## config.mk

```make
export PLATFORM = asap7
export DESIGN_NAME = rq_addsub_pipe_flat
export DESIGN_NICKNAME = d
export VERILOG_FILES = /design/src/rtl/rq_addsub_pipe_if.sv /design/src/rtl/rq_addsub_pipe.sv /design/src/flat_wrapper.sv
export SDC_FILE = /design/constraint.sdc
export NUM_CORES = 1
export LEC_CHECK = 0
export BUFFER_PORTS_ARGS = -buffer_cell BUFx2_ASAP7_75t_R
export CAP_MARGIN = 15
export CORE_MARGIN = 1
export CORE_UTILIZATION = 59
export CORNER = TC
export DETAILED_ROUTE_END_ITERATION = 6
export PLACE_DENSITY = 0.82
export SYNTH_ARGS = -nofsm -noshare
export SYNTH_HDL_FRONTEND = slang
export SYNTH_SLANG_ARGS = --single-unit
```

## constraint.sdc

```tcl
# times in ps, capacitances in fF
create_clock -name clk -period 461 [get_ports clk]
set_input_delay 0 -clock clk [delete_from_list [all_inputs] [get_ports clk]]
set_output_delay 0 -clock clk [all_outputs]
set_load 5 [all_outputs]
```

## src/rtl/rq_addsub_pipe_if.sv

```systemverilog
// Stream interface for rq_addsub_pipe: input beat channel and output beat channel.
// The slave modport is the arithmetic block; the master modport is the beat source/sink.
interface rq_addsub_pipe_if #(
    parameter int NUM_BIT = 13,
    parameter int LANES   = 4
);
    logic                       in_valid;
    logic                       in_ready;
    logic [1:0]                 in_op;
    logic [LANES*NUM_BIT-1:0]   in_x1;
    logic [LANES*NUM_BIT-1:0]   in_x2;
    logic                       in_last;
    logic                       out_valid;
    logic                       out_ready;
    logic [LANES*NUM_BIT-1:0]   out_sum;
    logic [LANES-1:0]           out_wrap;
    logic                       out_last;

    modport master (
        output in_valid, in_op, in_x1, in_x2, in_last, out_ready,
        input  in_ready, out_valid, out_sum, out_wrap, out_last
    );

    modport slave (
        input  in_valid, in_op, in_x1, in_x2, in_last, out_ready,
        output in_ready, out_valid, out_sum, out_wrap, out_last
    );
endinterface

```

## src/rtl/rq_addsub_pipe.sv

```systemverilog
// Pipelined multi-lane Rq (mod 2^NUM_BIT) add/sub/accumulate/load unit built on a
// Sklansky parallel-prefix adder, with a valid/ready stream on both sides.
module rq_addsub_pipe #(
    parameter int NUM_BIT = 13,
    parameter int LANES   = 4,
    parameter int PIPE    = 2
) (
    input  logic              clk,
    input  logic              rst_n,
    rq_addsub_pipe_if.slave   bus
);
    localparam int W   = LANES * NUM_BIT;
    localparam int LOG = $clog2(NUM_BIT);

    logic             advance;
    logic             accept;
    logic [W-1:0]     res_sum;
    logic [LANES-1:0] res_wrap;
    logic [NUM_BIT-1:0] acc [LANES];

    logic             st_valid [PIPE];
    logic [W-1:0]     st_sum   [PIPE];
    logic [LANES-1:0] st_wrap  [PIPE];
    logic             st_last  [PIPE];

    assign advance      = ~bus.out_valid | bus.out_ready;
    assign accept       = bus.in_valid & advance;
    assign bus.in_ready = advance;

    // Returns {carry_out, sum}; group g/p over [i:0] are built in LOG Sklansky levels,
    // then the carry-in is folded in as a final generate term.
    function automatic logic [NUM_BIT:0] prefix_add(
        input logic [NUM_BIT-1:0] a,
        input logic [NUM_BIT-1:0] b,
        input logic               cin
    );
        logic [NUM_BIT-1:0] hs;
        logic [NUM_BIT-1:0] g;
        logic [NUM_BIT-1:0] p;
        logic [NUM_BIT-1:0] gn;
        logic [NUM_BIT-1:0] pn;
        logic [NUM_BIT-1:0] c;
        logic               cout;
        int                 j;
        hs = a ^ b;
        g  = a & b;
        p  = hs;
        for (int l = 0; l < LOG; l++) begin
            gn = g;
            pn = p;
            for (int i = 0; i < NUM_BIT; i++) begin
                if (((i >> l) & 1) == 1) begin
                    j     = ((i >> l) << l) - 1;
                    gn[i] = g[i] | (p[i] & g[j]);
                    pn[i] = p[i] & p[j];
                end
            end
            g = gn;
            p = pn;
        end
        c[0] = cin;
        for (int i = 1; i < NUM_BIT; i++) begin
            c[i] = g[i-1] | (p[i-1] & cin);
        end
        cout = g[NUM_BIT-1] | (p[NUM_BIT-1] & cin);
        return {cout, hs ^ c};
    endfunction

    for (genvar k = 0; k < LANES; k++) begin : g_lane
        logic [NUM_BIT-1:0] x1;
        logic [NUM_BIT-1:0] x2;
        logic [NUM_BIT-1:0] opa;
        logic [NUM_BIT-1:0] opb;
        logic               cin;
        logic [NUM_BIT:0]   r;

        assign x1 = bus.in_x1[k*NUM_BIT +: NUM_BIT];
        assign x2 = bus.in_x2[k*NUM_BIT +: NUM_BIT];

        // Subtraction reuses the same network as x1 + ~x2 + 1; load adds zero.
        always_comb begin
            opa = x1;
            opb = '0;
            cin = 1'b0;
            case (bus.in_op)
                2'b00: opb = x2;
                2'b01: begin
                    opb = ~x2;
                    cin = 1'b1;
                end
                2'b10: begin
                    opa = acc[k];
                    opb = x1;
                end
                default: opb = '0;
            endcase
        end

        assign r = prefix_add(opa, opb, cin);
        assign res_sum[k*NUM_BIT +: NUM_BIT] = r[NUM_BIT-1:0];
        // A borrow shows up as the absence of carry-out when subtracting.
        assign res_wrap[k] = (bus.in_op == 2'b01) ? ~r[NUM_BIT] :
                             (bus.in_op == 2'b11) ? 1'b0 : r[NUM_BIT];
    end

    always_ff @(posedge clk or negedge rst_n) begin
        if (!rst_n) begin
            for (int k = 0; k < LANES; k++) begin
                acc[k] <= '0;
            end
        end else if (accept && bus.in_op[1]) begin
            for (int k = 0; k < LANES; k++) begin
                acc[k] <= res_sum[k*NUM_BIT +: NUM_BIT];
            end
        end
    end

    // Stage 0 captures the finished result; later stages are plain retiming registers.
    always_ff @(posedge clk or negedge rst_n) begin
        if (!rst_n) begin
            for (int s = 0; s < PIPE; s++) begin
                st_valid[s] <= 1'b0;
                st_sum[s]   <= '0;
                st_wrap[s]  <= '0;
                st_last[s]  <= 1'b0;
            end
        end else if (advance) begin
            st_valid[0] <= accept;
            st_sum[0]   <= res_sum;
            st_wrap[0]  <= res_wrap;
            st_last[0]  <= bus.in_last;
            for (int s = 1; s < PIPE; s++) begin
                st_valid[s] <= st_valid[s-1];
                st_sum[s]   <= st_sum[s-1];
                st_wrap[s]  <= st_wrap[s-1];
                st_last[s]  <= st_last[s-1];
            end
        end
    end

    assign bus.out_valid = st_valid[PIPE-1];
    assign bus.out_sum   = st_sum[PIPE-1];
    assign bus.out_wrap  = st_wrap[PIPE-1];
    assign bus.out_last  = st_last[PIPE-1];
endmodule

```

## src/flat_wrapper.sv

```systemverilog
// flat-port wrapper written by rule: the top's interface ports become plain ports
module rq_addsub_pipe_flat 
#(
    parameter int NUM_BIT = 13,
    parameter int LANES   = 4,
    parameter int PIPE    = 2
)
  (clk, rst_n, bus_in_valid, bus_in_op, bus_in_x1, bus_in_x2, bus_in_last, bus_out_ready, bus_in_ready, bus_out_valid, bus_out_sum, bus_out_wrap, bus_out_last);
  rq_addsub_pipe_if #(.NUM_BIT(NUM_BIT), .LANES(LANES)) bus_i ();
  input  logic clk;
  input  logic rst_n;
  input wire logic [$bits(bus_i.in_valid)-1:0] bus_in_valid;
  input wire logic [$bits(bus_i.in_op)-1:0] bus_in_op;
  input wire logic [$bits(bus_i.in_x1)-1:0] bus_in_x1;
  input wire logic [$bits(bus_i.in_x2)-1:0] bus_in_x2;
  input wire logic [$bits(bus_i.in_last)-1:0] bus_in_last;
  input wire logic [$bits(bus_i.out_ready)-1:0] bus_out_ready;
  output wire logic [$bits(bus_i.in_ready)-1:0] bus_in_ready;
  output wire logic [$bits(bus_i.out_valid)-1:0] bus_out_valid;
  output wire logic [$bits(bus_i.out_sum)-1:0] bus_out_sum;
  output wire logic [$bits(bus_i.out_wrap)-1:0] bus_out_wrap;
  output wire logic [$bits(bus_i.out_last)-1:0] bus_out_last;
  assign bus_i.in_valid = bus_in_valid;
  assign bus_i.in_op = bus_in_op;
  assign bus_i.in_x1 = bus_in_x1;
  assign bus_i.in_x2 = bus_in_x2;
  assign bus_i.in_last = bus_in_last;
  assign bus_i.out_ready = bus_out_ready;
  assign bus_in_ready = bus_i.in_ready;
  assign bus_out_valid = bus_i.out_valid;
  assign bus_out_sum = bus_i.out_sum;
  assign bus_out_wrap = bus_i.out_wrap;
  assign bus_out_last = bus_i.out_last;
  rq_addsub_pipe #(.NUM_BIT(NUM_BIT), .LANES(LANES), .PIPE(PIPE)) u_core (.clk(clk), .rst_n(rst_n), .bus(bus_i));
endmodule
```

==> flow_metrics.py, run 1 <==
metrics = {
    "run_status": {
        "outcome": "finished, final reports clean",
    },
    "timing": {
        "clock.fmax_ghz": 2.480,
        "tightest_slew_ps": 284.3,
        "rsz0062_at_grt": "false",
        "relSlewSlack_pct": 11.16,
        "hold_violations": 0,
        "finClkSkew_ps": 10.50,
        "setup_violations": 0,
        "period_share_pct": 87.47,
        "setup_tns_ps": 0,
        "post-route-min-period_ps": 403.2,
        "finalMaxSlewViolations": 0,
    },
    "drt": {
        "routed-wl-m3_mm": 1.749,
        "dr.pass1.iters": 4,
        "dr_wl_m4_microns": 503,
        "wl_m2_mm": 1.215,
        "wl_mm": 3.569,
        "via_per_inst": 7.146,
        "drc": 0,
        "avgRoutedWirePerCell_microns": 2.081,
        "antenna_left": 0,
        "drtIter0Drc": 282,
        "vias": 12260,
    },
    "run": {
        "cap_violations": 0,
    },
    "floorplan": {
        "ios": 170,
        "fp.dieH_microns": 19.00,
        "die_area_sq_um": 360.8,
        "fp-row-count": 62,
        "initial_core_util_pct": 60.05,
        "die_w_microns": 19.00,
        "core_area_sq_um": 283.8,
    },
    "global_routing": {
        "grt_pass1_wl_mm": 5.630,
        "grt_overflow_total": 0,
        "grt.total_usage_pct": 12.02,
        "first_global_vias": 11330,
        "grt_max_degree": 107,
    },
    "pwr": {
        "p_comb_share_pct": 44.6,
        "power.switching_mw": 0.7440,
        "power_mw": 1.992,
        "p_leak_nw": 132.8,
        "p_int_mw": 1.247,
        "p_sw_share_pct": 37.36,
        "p_per_area_mw_per_mm2": 9985,
        "seqPwrFrac_pct": 36.7,
        "clkPwrFrac_pct": 18.7,
        "ir_drop_uv": 3859,
    },
    "clocking": {
        "cts-root-buf": "BUFx4",
        "h-tree-depth": 4,
        "insertion_delay_ps": 91,
        "clk_path_buf_depth": 2,
        "cts_tree": "built",
        "clock_sinks": 168,
        "clk_pin_slew_ps": 19,
        "cts_buffers": 17,
    },
    "worst_setup_path": {
        "crit_arrival_ps": 471,
        "critPathLaunchType": "register",
        "worst-path-max-fanout": 5,
        "r2r_end": "u_core.st_wrap[5]",
        "critPathRequiredTime_ps": 529,
        "crit_start": "u_core.acc[30]",
        "r2r_start": "u_core.acc[30]",
        "crit_type": "reg2reg",
        "reg2reg_depth": 10,
        "timing.reg2reg.setup_slack_ps": 58,
        "crit_path_end_kind": "register",
        "endpoint": "u_core.st_wrap[5]",
    },
    "yosys": {
        "synthesis.area_per_instance_sq_um": 0.1386,
        "postSynth.asyncResetShare_pct": 100.0,
        "synth_warnings": 1,
        "yosys.area.top_type": "DFFASRHQNx1",
        "synth_area_leaders": "DFFASRHQNx1 37%, OA21x2 6.6%, XNOR2x2 5.8%, NAND2x1 5.6%, AO21x1 5.2%",
        "seq_area_frac_synth_pct": 37.37,
        "synthDominantCellAreaShare_pct": 37.37,
        "synth_seq_cells": 168,
        "netlist_instances": 1230,
        "ys.flop_type": "DFFASRHQNx1",
        "ys_types": 45,
        "syn_area_sq_um": 170.4,
    },
    "placed_design": {
        "place_congestion": 0.5810,
        "port_buffers": 169,
        "dp.final_hpwl_mm": 2.542,
    },
    "finish": {
        "syn2layout_area_growth_pct": 17.02,
        "regArea_sq_um": 63.69,
        "nets": 1709,
        "fillers": 1454,
        "drive_gt1_share_pct": 42.55,
        "multi_input_area_sq_um": 91.80,
        "num_antenna_cells": 0,
    },
    "hold_path": {
        "hp-class": "in2reg",
    },
}
## state kept, by name (all words and copies together) (netlist names)
| register | cells |
|---|---|
| u_core.st_valid | 1 |
| u_core.bus.out_sum | 52 |
| u_core.bus.out_wrap | 4 |
| u_core.st_last | 1 |
| u_core.st_wrap | 4 |
| u_core.acc | 52 |
| u_core.st_sum | 52 |
| u_core.bus.out_valid | 1 |
| u_core.bus.out_last | 1 |
## worst min path at each step
stage,start,depth (start not counted),to,slack [ps]
floorplan,rst_n,0,u_core.acc[0],-21
global placement,rst_n,1,u_core.st_sum[82],18
detailed placement,rst_n,1,u_core.st_sum[82],19
CTS,bus_in_x2[14],5,u_core.acc[27],0.7
global route,bus_in_x1[35],5,u_core.acc[22],0.9
finish,bus_in_x1[17],6,u_core.st_sum[69],2
## cell type report
| cell class | instances | share of cell area [%] |
|---|---|---|
| Timing Repair Buffer | 290 | 11.15 |
| Clock buffer | 19 | 1.879 |
| Inverter | 114 | 2.544 |
| Tie cell | 168 | 3.684 |
| Multi-Input combinational cell | 819 | 46.02 |
| Tap cell | 124 | 1.813 |
| Sequential cell | 168 | 31.93 |
| Clock inverter | 13 | 0.9795 |
## per-layer routing
layer  up-vias  share of wire (%)  global-route usage (%)
M1        4464                  -                       -
M2        6739                 34                   28.79
M3         935                 49                   24.03
M4         118                 14                   3.559
M5           0                2.8                   2.717
M6           0                  0                       0
M7           -                  0                       0
## layout by cell type (no fill, tap or decap), types with 5 or more instances in the layout
master / Yosys / layout
BUFx2: 115 / 269
DFFASRHQNx1: 168 / 168
TIEHIx1: 1 / 168
OA21x2: 111 / 111
INVx1: 112 / 110
NAND2x1: 109 / 109
AO21x1: 102 / 102
NOR2x1: 64 / 64
AND2x2: 62 / 62
XNOR2x2: 62 / 62
XOR2x2: 53 / 53
OR3x1: 36 / 36
AND3x1: 35 / 35
AOI21x1: 31 / 31
MAJx2: 30 / 30
BUFx10: 0 / 21
FAx1: 20 / 20
OAI22x1: 16 / 16
BUFx3: 8 / 11
OR4x1: 9 / 9
AOI22x1: 8 / 8
OAI21x1: 8 / 8
OA22x2: 7 / 7
OA211x2: 7 / 7
OR2x2: 6 / 6
AND4x1: 5 / 5
AO22x1: 5 / 5
XNOR2x1: 5 / 5
BUFx6f: 3 / 5
## through the flow
| stage | instance area, sq um | cells | hold WS [ps] | utilization (%) | setup slack [ps] |
|---|---|---|---|---|---|
| after CTS | 199.2 | 1711 | 0.6588 | 70.17 | 59.39 |
| final | 199.5 | 1715 | 1.856 | 70.27 | 57.77 |
| after global routing | 199.5 | 1715 | 0.9467 | 70.27 | 46.11 |
| after detailed placement | 186.3 | 1581 | 18.80 | 65.64 | 38.86 |
| after global placement | 186.3 | 1581 | 17.99 | 65.64 | 47.23 |
| after floorplan | 177.7 | 1397 | -21.16 | - | 64.69 |
## worst max-delay path, stage by stage (launching register included)
cell	delay [ps]
DFFASRHQNx1	70
OR3x1	40
NAND2x1	29
XOR2x1	30
AND5x1	43
AO21x1	38
AOI221x1	33
BUFx2	29
NAND3x1	15
BUFx2	24
AND4x2	32
## synthesized netlist by cell type, types with 2 or more instances
library cell and n:
NAND2x2 2, DFFASRHQNx1 168, BUFx3 8, MAJx2 30, AND2x2 62, XOR2x2 53
OR3x1 36, XNOR2x1 5, AO22x1 5, AOI221x1 4, OAI22x1 16, BUFx6f 3
AO21x1 102, OA21x2 111, BUFx2 115, FAx1 20, XNOR2x2 62, OR4x1 9
NOR2x1 64, OAI21x1 8, INVx1 112, NAND2x1 109, AO32x1 2, OR2x2 6
AND3x1 35, OA22x2 7, OA31x2 3, NAND3x1 2, AOI22x1 8, OA211x2 7
AO221x1 4, AO31x2 4, AND4x1 5, INVx2 2, AOI21x1 31
## kinds of logic after synthesis
logic type / after synthesis / synth area share (%)
other cells: 1 / 0.02566
fa+ha+maj: 50 / 4.705
xor+xnor: 121 / 11.44
simple gates: 332 / 17.35
buf+inv: 242 / 8.751
flops: 168 / 37.37
compound gates: 316 / 20.37
## power groups by stage
stage | clock (mW) | sequential (mW) | combinational, mW
after floorplan | 0 | 0.726 | 0.769
after global placement | 0 | 0.736 | 0.848
after detailed placement | 0 | 0.739 | 0.858
after CTS | 0.372 | 0.730 | 0.888
after global routing | 0.385 | 0.738 | 0.927
final | 0.372 | 0.730 | 0.889
## what timing repair did
item	4_1_cts	5_1_grt
hold endpoints to repair	226	5
gates resized for setup	0	0
hold buffers	98	4
setup buffers	0	0
(Power assumes the default switching activity.)
==> run 2, diff against run 1 <==
ABC_AREA = 1   (was default)
CAP_MARGIN = default   (was 15)
CORE_UTILIZATION = 60   (was 59)
PLACE_DENSITY = 0.83   (was 0.82)
==> run 2 against run 1 <==
  * Fmax decreased by 3.8%
  * Non-clock buffer count decreased by 44
  * Setup slack got worse by 16 ps
  * Via count increased by 18%
  * Critical path type unchanged
  * Die area increased by 15%
  * Area after synthesis increased by 19%
  * Register-to-register slack got worse by 16 ps
  * Core utilization decreased by 1.4 points
==> flow_metrics.py, run 2 <==
metrics = {
    "floorplan": {
        "die_w_microns": 20.36,
        "die_area_sq_um": 414.7,
        "ios": 170,
        "initial_core_util_pct": 61.11,
        "core_area_sq_um": 331.2,
        "fp.dieH_microns": 20.36,
        "fp-row-count": 67,
    },
    "drt": {
        "routed-wl-m3_mm": 1.948,
        "drtIter0Drc": 322,
        "wl_mm": 4.169,
        "vias": 14420,
        "drc": 0,
        "wl_m2_mm": 1.443,
        "dr_wl_m4_microns": 662,
        "dr.pass1.iters": 3,
        "avgRoutedWirePerCell_microns": 2.014,
        "antenna_left": 0,
        "via_per_inst": 6.966,
    },
    "pwr": {
        "p_leak_nw": 146.6,
        "power_mw": 2.050,
        "ir_drop_uv": 3730,
        "p_per_area_mw_per_mm2": 8987,
    },
    "hold_path": {
        "hp-class": "in2reg",
    },
    "global_routing": {
        "grt_max_degree": 149,
        "grt_pass1_wl_mm": 6.669,
        "grt_overflow_total": 0,
        "first_global_vias": 13390,
        "grt.total_usage_pct": 12.57,
    },
    "worst_setup_path": {
        "crit_arrival_ps": 483,
        "worstPathCellList": "NAND3x1 -> NAND2x1 -> XOR2x2 -> NOR2x1 -> NAND2x1 -> NOR2x1 -> NAND2x1 -> NAND2x1 -> FAx1 -> AO21x1 -> OAI21x1",
        "critPathLaunchType": "register",
        "crit_top_cell": "NAND2x1",
        "slowest_stage": "DFFASRHQNx1",
        "worst-path-max-fanout": 3,
        "critPathRequiredTime_ps": 525,
        "critPathMaxStageDelay_ps": 68,
        "crit_path_end_kind": "register",
        "critical_path_buf_inv_count": 0,
        "crit_family": "simple AND/OR/NAND/NOR gates",
        "crit_type": "reg2reg",
    },
    "yosys": {
        "synth_area_leaders": "DFFASRHQNx1 31%, OAI21x1 13%, NOR2x1 8.6%, AOI21x1 7.8%, NAND2x1 7.4%",
        "yosys.area.top_type": "DFFASRHQNx1",
        "syn_area_sq_um": 202.4,
        "synth_seq_cells": 168,
        "synth_warnings": 1,
        "seq_area_frac_synth_pct": 31.47,
        "synth_commonest_cells": "227 x OAI21x1, 223 x INVx1, 198 x NOR2x1",
        "ys.flop_type": "DFFASRHQNx1",
        "synthesis.area_per_instance_sq_um": 0.1245,
        "netlist_instances": 1626,
        "ys_types": 29,
        "postSynth.asyncResetShare_pct": 100.0,
        "synth.most_common_cell": "OAI21x1",
        "synthDominantCellAreaShare_pct": 31.47,
    },
    "timing": {
        "setup_violations": 0,
        "finClkSkew_ps": 6.726,
        "rsz0062_at_grt": "false",
        "tightest_slew_ps": 280.0,
        "period_share_pct": 90.91,
        "finalMaxSlewViolations": 0,
        "hold_violations": 0,
        "post-route-min-period_ps": 419.1,
        "holdWs_ps": 0.8004,
        "fin_ws_ps": 41.90,
        "clock.fmax_ghz": 2.386,
        "setup_tns_ps": 0,
        "relSlewSlack_pct": 12.51,
    },
    "finish": {
        "final_cell_mix": "227 x OAI21x1, 221 x INVx1, 210 x BUFx2, 198 x NOR2x1, 172 x NAND2x1",
        "syn2layout_area_growth_pct": 12.75,
        "final_common_cell": "OAI21x1",
        "fin_util_pct": 68.89,
        "fillers": 1772,
        "fin_area_sq_um": 228.1,
        "instances_no_fill": 2070,
        "nets": 2055,
        "num_antenna_cells": 0,
        "drive_gt1_share_pct": 23.24,
    },
    "placed_design": {
        "placedInstanceArea_sq_um": 219.5,
        "place_congestion": 0.5907,
        "port_buffers": 169,
        "post-place-cells": 1995,
        "dpl_worst_slack_ps": 1.945,
        "dp.final_hpwl_mm": 3.251,
    },
    "clocking": {
        "clk_path_buf_depth": 2,
        "insertion_delay_ps": 87,
        "clk_pin_slew_ps": 18,
        "cts_post_setup_buffers_inserted": 0,
        "cts_buffers": 17,
        "h-tree-depth": 4,
        "clock_sinks": 168,
        "cts_hold_buf": 44,
        "cts-root-buf": "BUFx4",
        "cts_tree": "built",
    },
    "run": {
        "cap_violations": 0,
    },
    "run_status": {
        "outcome": "finished, final reports clean",
    },
}
## run 2: changes by cell type in the layout (fill, tap and decap cells not counted), sizes merged, moves of 30 or more
cell and change:
INV +110, XNOR2 -41, OR3 -32, BUF -43, NOR2 +135, NAND2 +62, AND3 -33, AOI21 +105
OA21 -101, MAJ -30, OAI21 +219
## run 2: path summary, 6_finish.rpt
| path | from | endpoint | slack [ps] | cells past startpoint |
|---|---|---|---|---|
| worst min-delay path | bus_in_x1[9] | u_core.st_sum[61] | 0.8 | 5 |
| worst max-delay path | u_core.acc[5] | u_core.st_sum[99] | 42 | 11 |
| worst max register to register | u_core.acc[5] | u_core.st_sum[99] | 42 | 11 |
| min in group asynchronous | rst_n | u_core.acc[2] | 2 | 6 |
| worst min register to register | u_core.st_sum[82] | u_core.st_sum[82] | 58 | 1 |
| max in group asynchronous | rst_n | u_core.st_sum[79] | 355 | 6 |
## run 2: tightest hold or removal path, stage by stage
cell	delay [ps]
BUFx2	16
AO21x1	24
XNOR2x2	27
XNOR2x2	26
AOI21x1	9
## run 2: per-layer routing
metal	vias up	part of all wire (%)	track usage, %
M1	5480	-	-
M2	7817	35	31.28
M3	1010	47	24.29
M4	113	16	3.626
M5	0	2.8	2.538
M6	0	0	0
M7	-	0	0
## run 2: final cells by class
type | count | area (sq um) | share of cell area (%)
Tie cell | 168 | 7.348 | 3.221
Clock inverter | 11 | 1.502 | 0.6582
Tap cell | 134 | 3.907 | 1.713
Timing Repair Buffer | 246 | 19.60 | 8.589
Inverter | 225 | 9.973 | 4.371
Multi-Input combinational cell | 1098 | 118.3 | 51.86
Sequential cell | 168 | 63.69 | 27.91
Clock buffer | 20 | 3.820 | 1.674
## run 2: cells by family (layout without fill, tap and decap cells)
family | Yosys count | in the layout | share of synthesized area (%)
adders and majority gates | 20 | 20 | 2.017
other | 1 | 168 | 0.02162
AOI/OAI and AO/OA | 509 | 509 | 27.65
and+or+nand+nor | 488 | 488 | 22.38
buffers and inverters | 359 | 502 | 10.04
DFF | 168 | 168 | 31.47
xor gates and xnor gates | 81 | 81 | 6.420
## run 2: power breakdown
group          internal, mW  switching, mW  total [mW]
clock                 0.183          0.179       0.362
sequential            0.621         0.0948       0.716
combinational         0.393          0.579       0.972
==> run 3, diff against run 2 <==
CORE_UTILIZATION = 61   (was 60)
CTS_BUF_LIST = BUFx8_ASAP7_75t_R   (was default)
PLACE_DENSITY = 0.84   (was 0.83)
==> run 3 against run 2 <==
  * Sequential cell count stayed put
  * Non-clock buffer count down 22
  * Core utilization rose by 0.22 points
  * Sequential power hardly changed
  * Register-to-register slack better by 6 ps
  * Final cell count decreased by 1.0%
  * Count of clock-buffer cells in the layout grew 1
  * Critical path depth grew 1
  * Via count decreased by 0.48%
  * Setup slack improved by 5.6 ps
  * Clock skew fell by 1.3 ps
==> flow_metrics.py, run 3 (synthesis results as in run 2) <==
metrics = {
    "run_status": {
        "outcome": "finished, final reports clean",
    },
    "worst_setup_path": {
        "reg2reg_depth": 12,
        "worstPathCellList": "NAND3x1 -> NAND2x1 -> XOR2x2 -> NOR2x1 -> NAND2x1 -> NOR2x1 -> NAND2x1 -> NAND2x1 -> FAx1 -> BUFx3 -> AO21x1 -> OAI21x1",
        "crit_arrival_ps": 456,
        "r2r_end": "u_core.st_sum[86]",
        "crit_top_cell": "NAND2x1",
        "crit_type": "reg2reg",
        "worst-path-max-fanout": 3,
        "r2r_start": "u_core.acc[18]",
        "critPathLaunchType": "register",
        "critical_path_buf_inv_count": 1,
        "crit_family": "simple AND/OR/NAND/NOR gates",
        "slowest_stage": "DFFASRHQNx1",
        "crit_path_end_kind": "register",
        "critPathRequiredTime_ps": 504,
        "critPathMaxStageDelay_ps": 69,
        "timing.reg2reg.setup_slack_ps": 47,
    },
    "clocking": {
        "cts_buffers": 17,
        "cts-root-buf": "BUFx8",
        "clk_path_buf_depth": 2,
        "h-tree-depth": 4,
        "clock_sinks": 168,
        "cts_tree": "built",
        "insertion_delay_ps": 67,
        "clk_pin_slew_ps": 20,
    },
    "pwr": {
        "seqPwrFrac_pct": 35.3,
        "p_sw_share_pct": 41.80,
        "p_comb_share_pct": 48.0,
        "p_leak_nw": 145.5,
        "p_per_area_mw_per_mm2": 8948,
        "ir_drop_uv": 2984,
        "p_int_mw": 1.181,
        "clkPwrFrac_pct": 16.7,
        "power.switching_mw": 0.8484,
    },
    "floorplan": {
        "die_w_microns": 20.21,
        "fp.dieH_microns": 20.21,
        "initial_core_util_pct": 61.65,
        "die_area_sq_um": 408.6,
        "core_area_sq_um": 328.2,
        "fp-row-count": 67,
        "ios": 170,
    },
    "timing": {
        "rsz0062_at_grt": "false",
        "finalMaxSlewViolations": 0,
        "relSlewSlack_pct": 21.88,
        "setup_violations": 0,
        "setup_tns_ps": 0,
        "clock.fmax_ghz": 2.418,
        "finClkSkew_ps": 5.405,
        "hold_violations": 0,
        "post-route-min-period_ps": 413.5,
        "period_share_pct": 89.70,
        "tightest_slew_ps": 250.0,
    },
    "drt": {
        "antenna_left": 0,
        "drc": 0,
        "vias": 14350,
        "dr.pass1.iters": 4,
        "drtIter0Drc": 248,
        "via_per_inst": 7.004,
        "avgRoutedWirePerCell_microns": 2.017,
        "wl_mm": 4.132,
    },
    "global_routing": {
        "grt_max_degree": 149,
        "grt_pass1_wl_mm": 6.603,
        "first_global_vias": 13030,
        "grt_overflow_total": 0,
        "top_usage_layer": "M2",
        "grtUsagem4_pct": 3.890,
        "grt.total_usage_pct": 12.52,
        "grtUsagem2_pct": 31.92,
        "grt_use_m3_pct": 23.47,
    },
    "placed_design": {
        "placedInstanceArea_sq_um": 220.7,
        "post-place-cells": 2005,
        "port_buffers": 169,
        "dp.final_hpwl_mm": 3.228,
        "place_congestion": 0.5999,
    },
    "finish": {
        "syn2layout_area_growth_pct": 12.11,
        "nets": 2033,
        "fin_area_sq_um": 226.9,
        "drive_gt1_share_pct": 22.40,
        "final_cell_mix": "227 x OAI21x1, 221 x INVx1, 198 x NOR2x1, 177 x BUFx2, 172 x NAND2x1",
        "final_common_cell": "OAI21x1",
        "instances_no_fill": 2049,
        "num_antenna_cells": 0,
    },
    "hold_path": {
        "hp-class": "in2async",
    },
    "run": {
        "cap_violations": 0,
    },
}
-- run 3: layout make-up --
cell class	instances	area [sq um]
multi-input combinational	1098	118.3
fill	1765	101.4
sequential	168	63.69
timing repair buffer	224	18.49
inverter	225	9.973
tie	168	7.348
tap	134	3.907
clock buffer	21	3.674
clock inverter	11	1.473
-- run 3: worst register-to-register path, stage by stage, from the launching register on --
cell	delay, ps
DFFASRHQNx1	69
NAND3x1	25
NAND2x1	20
XOR2x2	41
NOR2x1	19
NAND2x1	30
NOR2x1	31
NAND2x1	30
NAND2x1	18
FAx1	44
BUFx3	25
AO21x1	27
OAI21x1	11
-- run 3: how the worst max path moves through the flow --
stage,to,slack [ps],startpoint,cells past startpoint
2_1_floorplan,u_core.st_sum[73],61,bus_in_op[1],14
3_3_place_gp,u_core.st_sum[73],20,bus_in_op[1],14
3_5_place_dp,u_core.st_sum[73],14,bus_in_op[0],14
4_1_cts,u_core.st_sum[86],51,u_core.acc[18],12
5_1_grt,u_core.st_sum[99],35,u_core.acc[5],11
6_report,u_core.st_sum[86],47,u_core.acc[18],12
-- run 3: power by group through the flow --
| stage | registers, mW | clock network, mW | logic [mW] |
|---|---|---|---|
| finish | 0.716 | 0.339 | 0.975 |
| floorplan | 0.709 | 0 | 0.845 |
| detailed placement | 0.724 | 0 | 0.971 |
| global route | 0.724 | 0.353 | 1.02 |
| CTS | 0.716 | 0.339 | 0.974 |
| global placement | 0.723 | 0 | 0.955 |
-- run 3: what timing repair did --
item | in CTS | in global routing
hold buffers | 11 | 1
endpoints found under the hold margin | 106 | 1
setup buffers | 0 | 0
-- run 3: metrics by stage --
| stage | utilization [%] | hold slack (ps) | total power, mW | setup slack [ps] |
|---|---|---|---|---|
| after floorplan | - | -21.16 | 1.554 | 60.75 |
| after detailed placement | 67.25 | 24.87 | 1.695 | 13.51 |
| after CTS | 69.10 | 0.1470 | 2.029 | 50.92 |
| after global placement | 67.25 | 24.76 | 1.679 | 19.81 |
| final | 69.12 | 2.022 | 2.030 | 47.49 |
| after global routing | 69.12 | 2.413 | 2.096 | 35.33 |
-- run 3: metal layers --
metal  vias up  routed length, microns  share of wire [%]
M1        5435                       -                  -
M2        7821                    1485                 36
M3         973                    1928                 47
M4         122                     613                 15
M5           0                     104                2.5
M6           0                       0                  0
M7           -                       0                  0
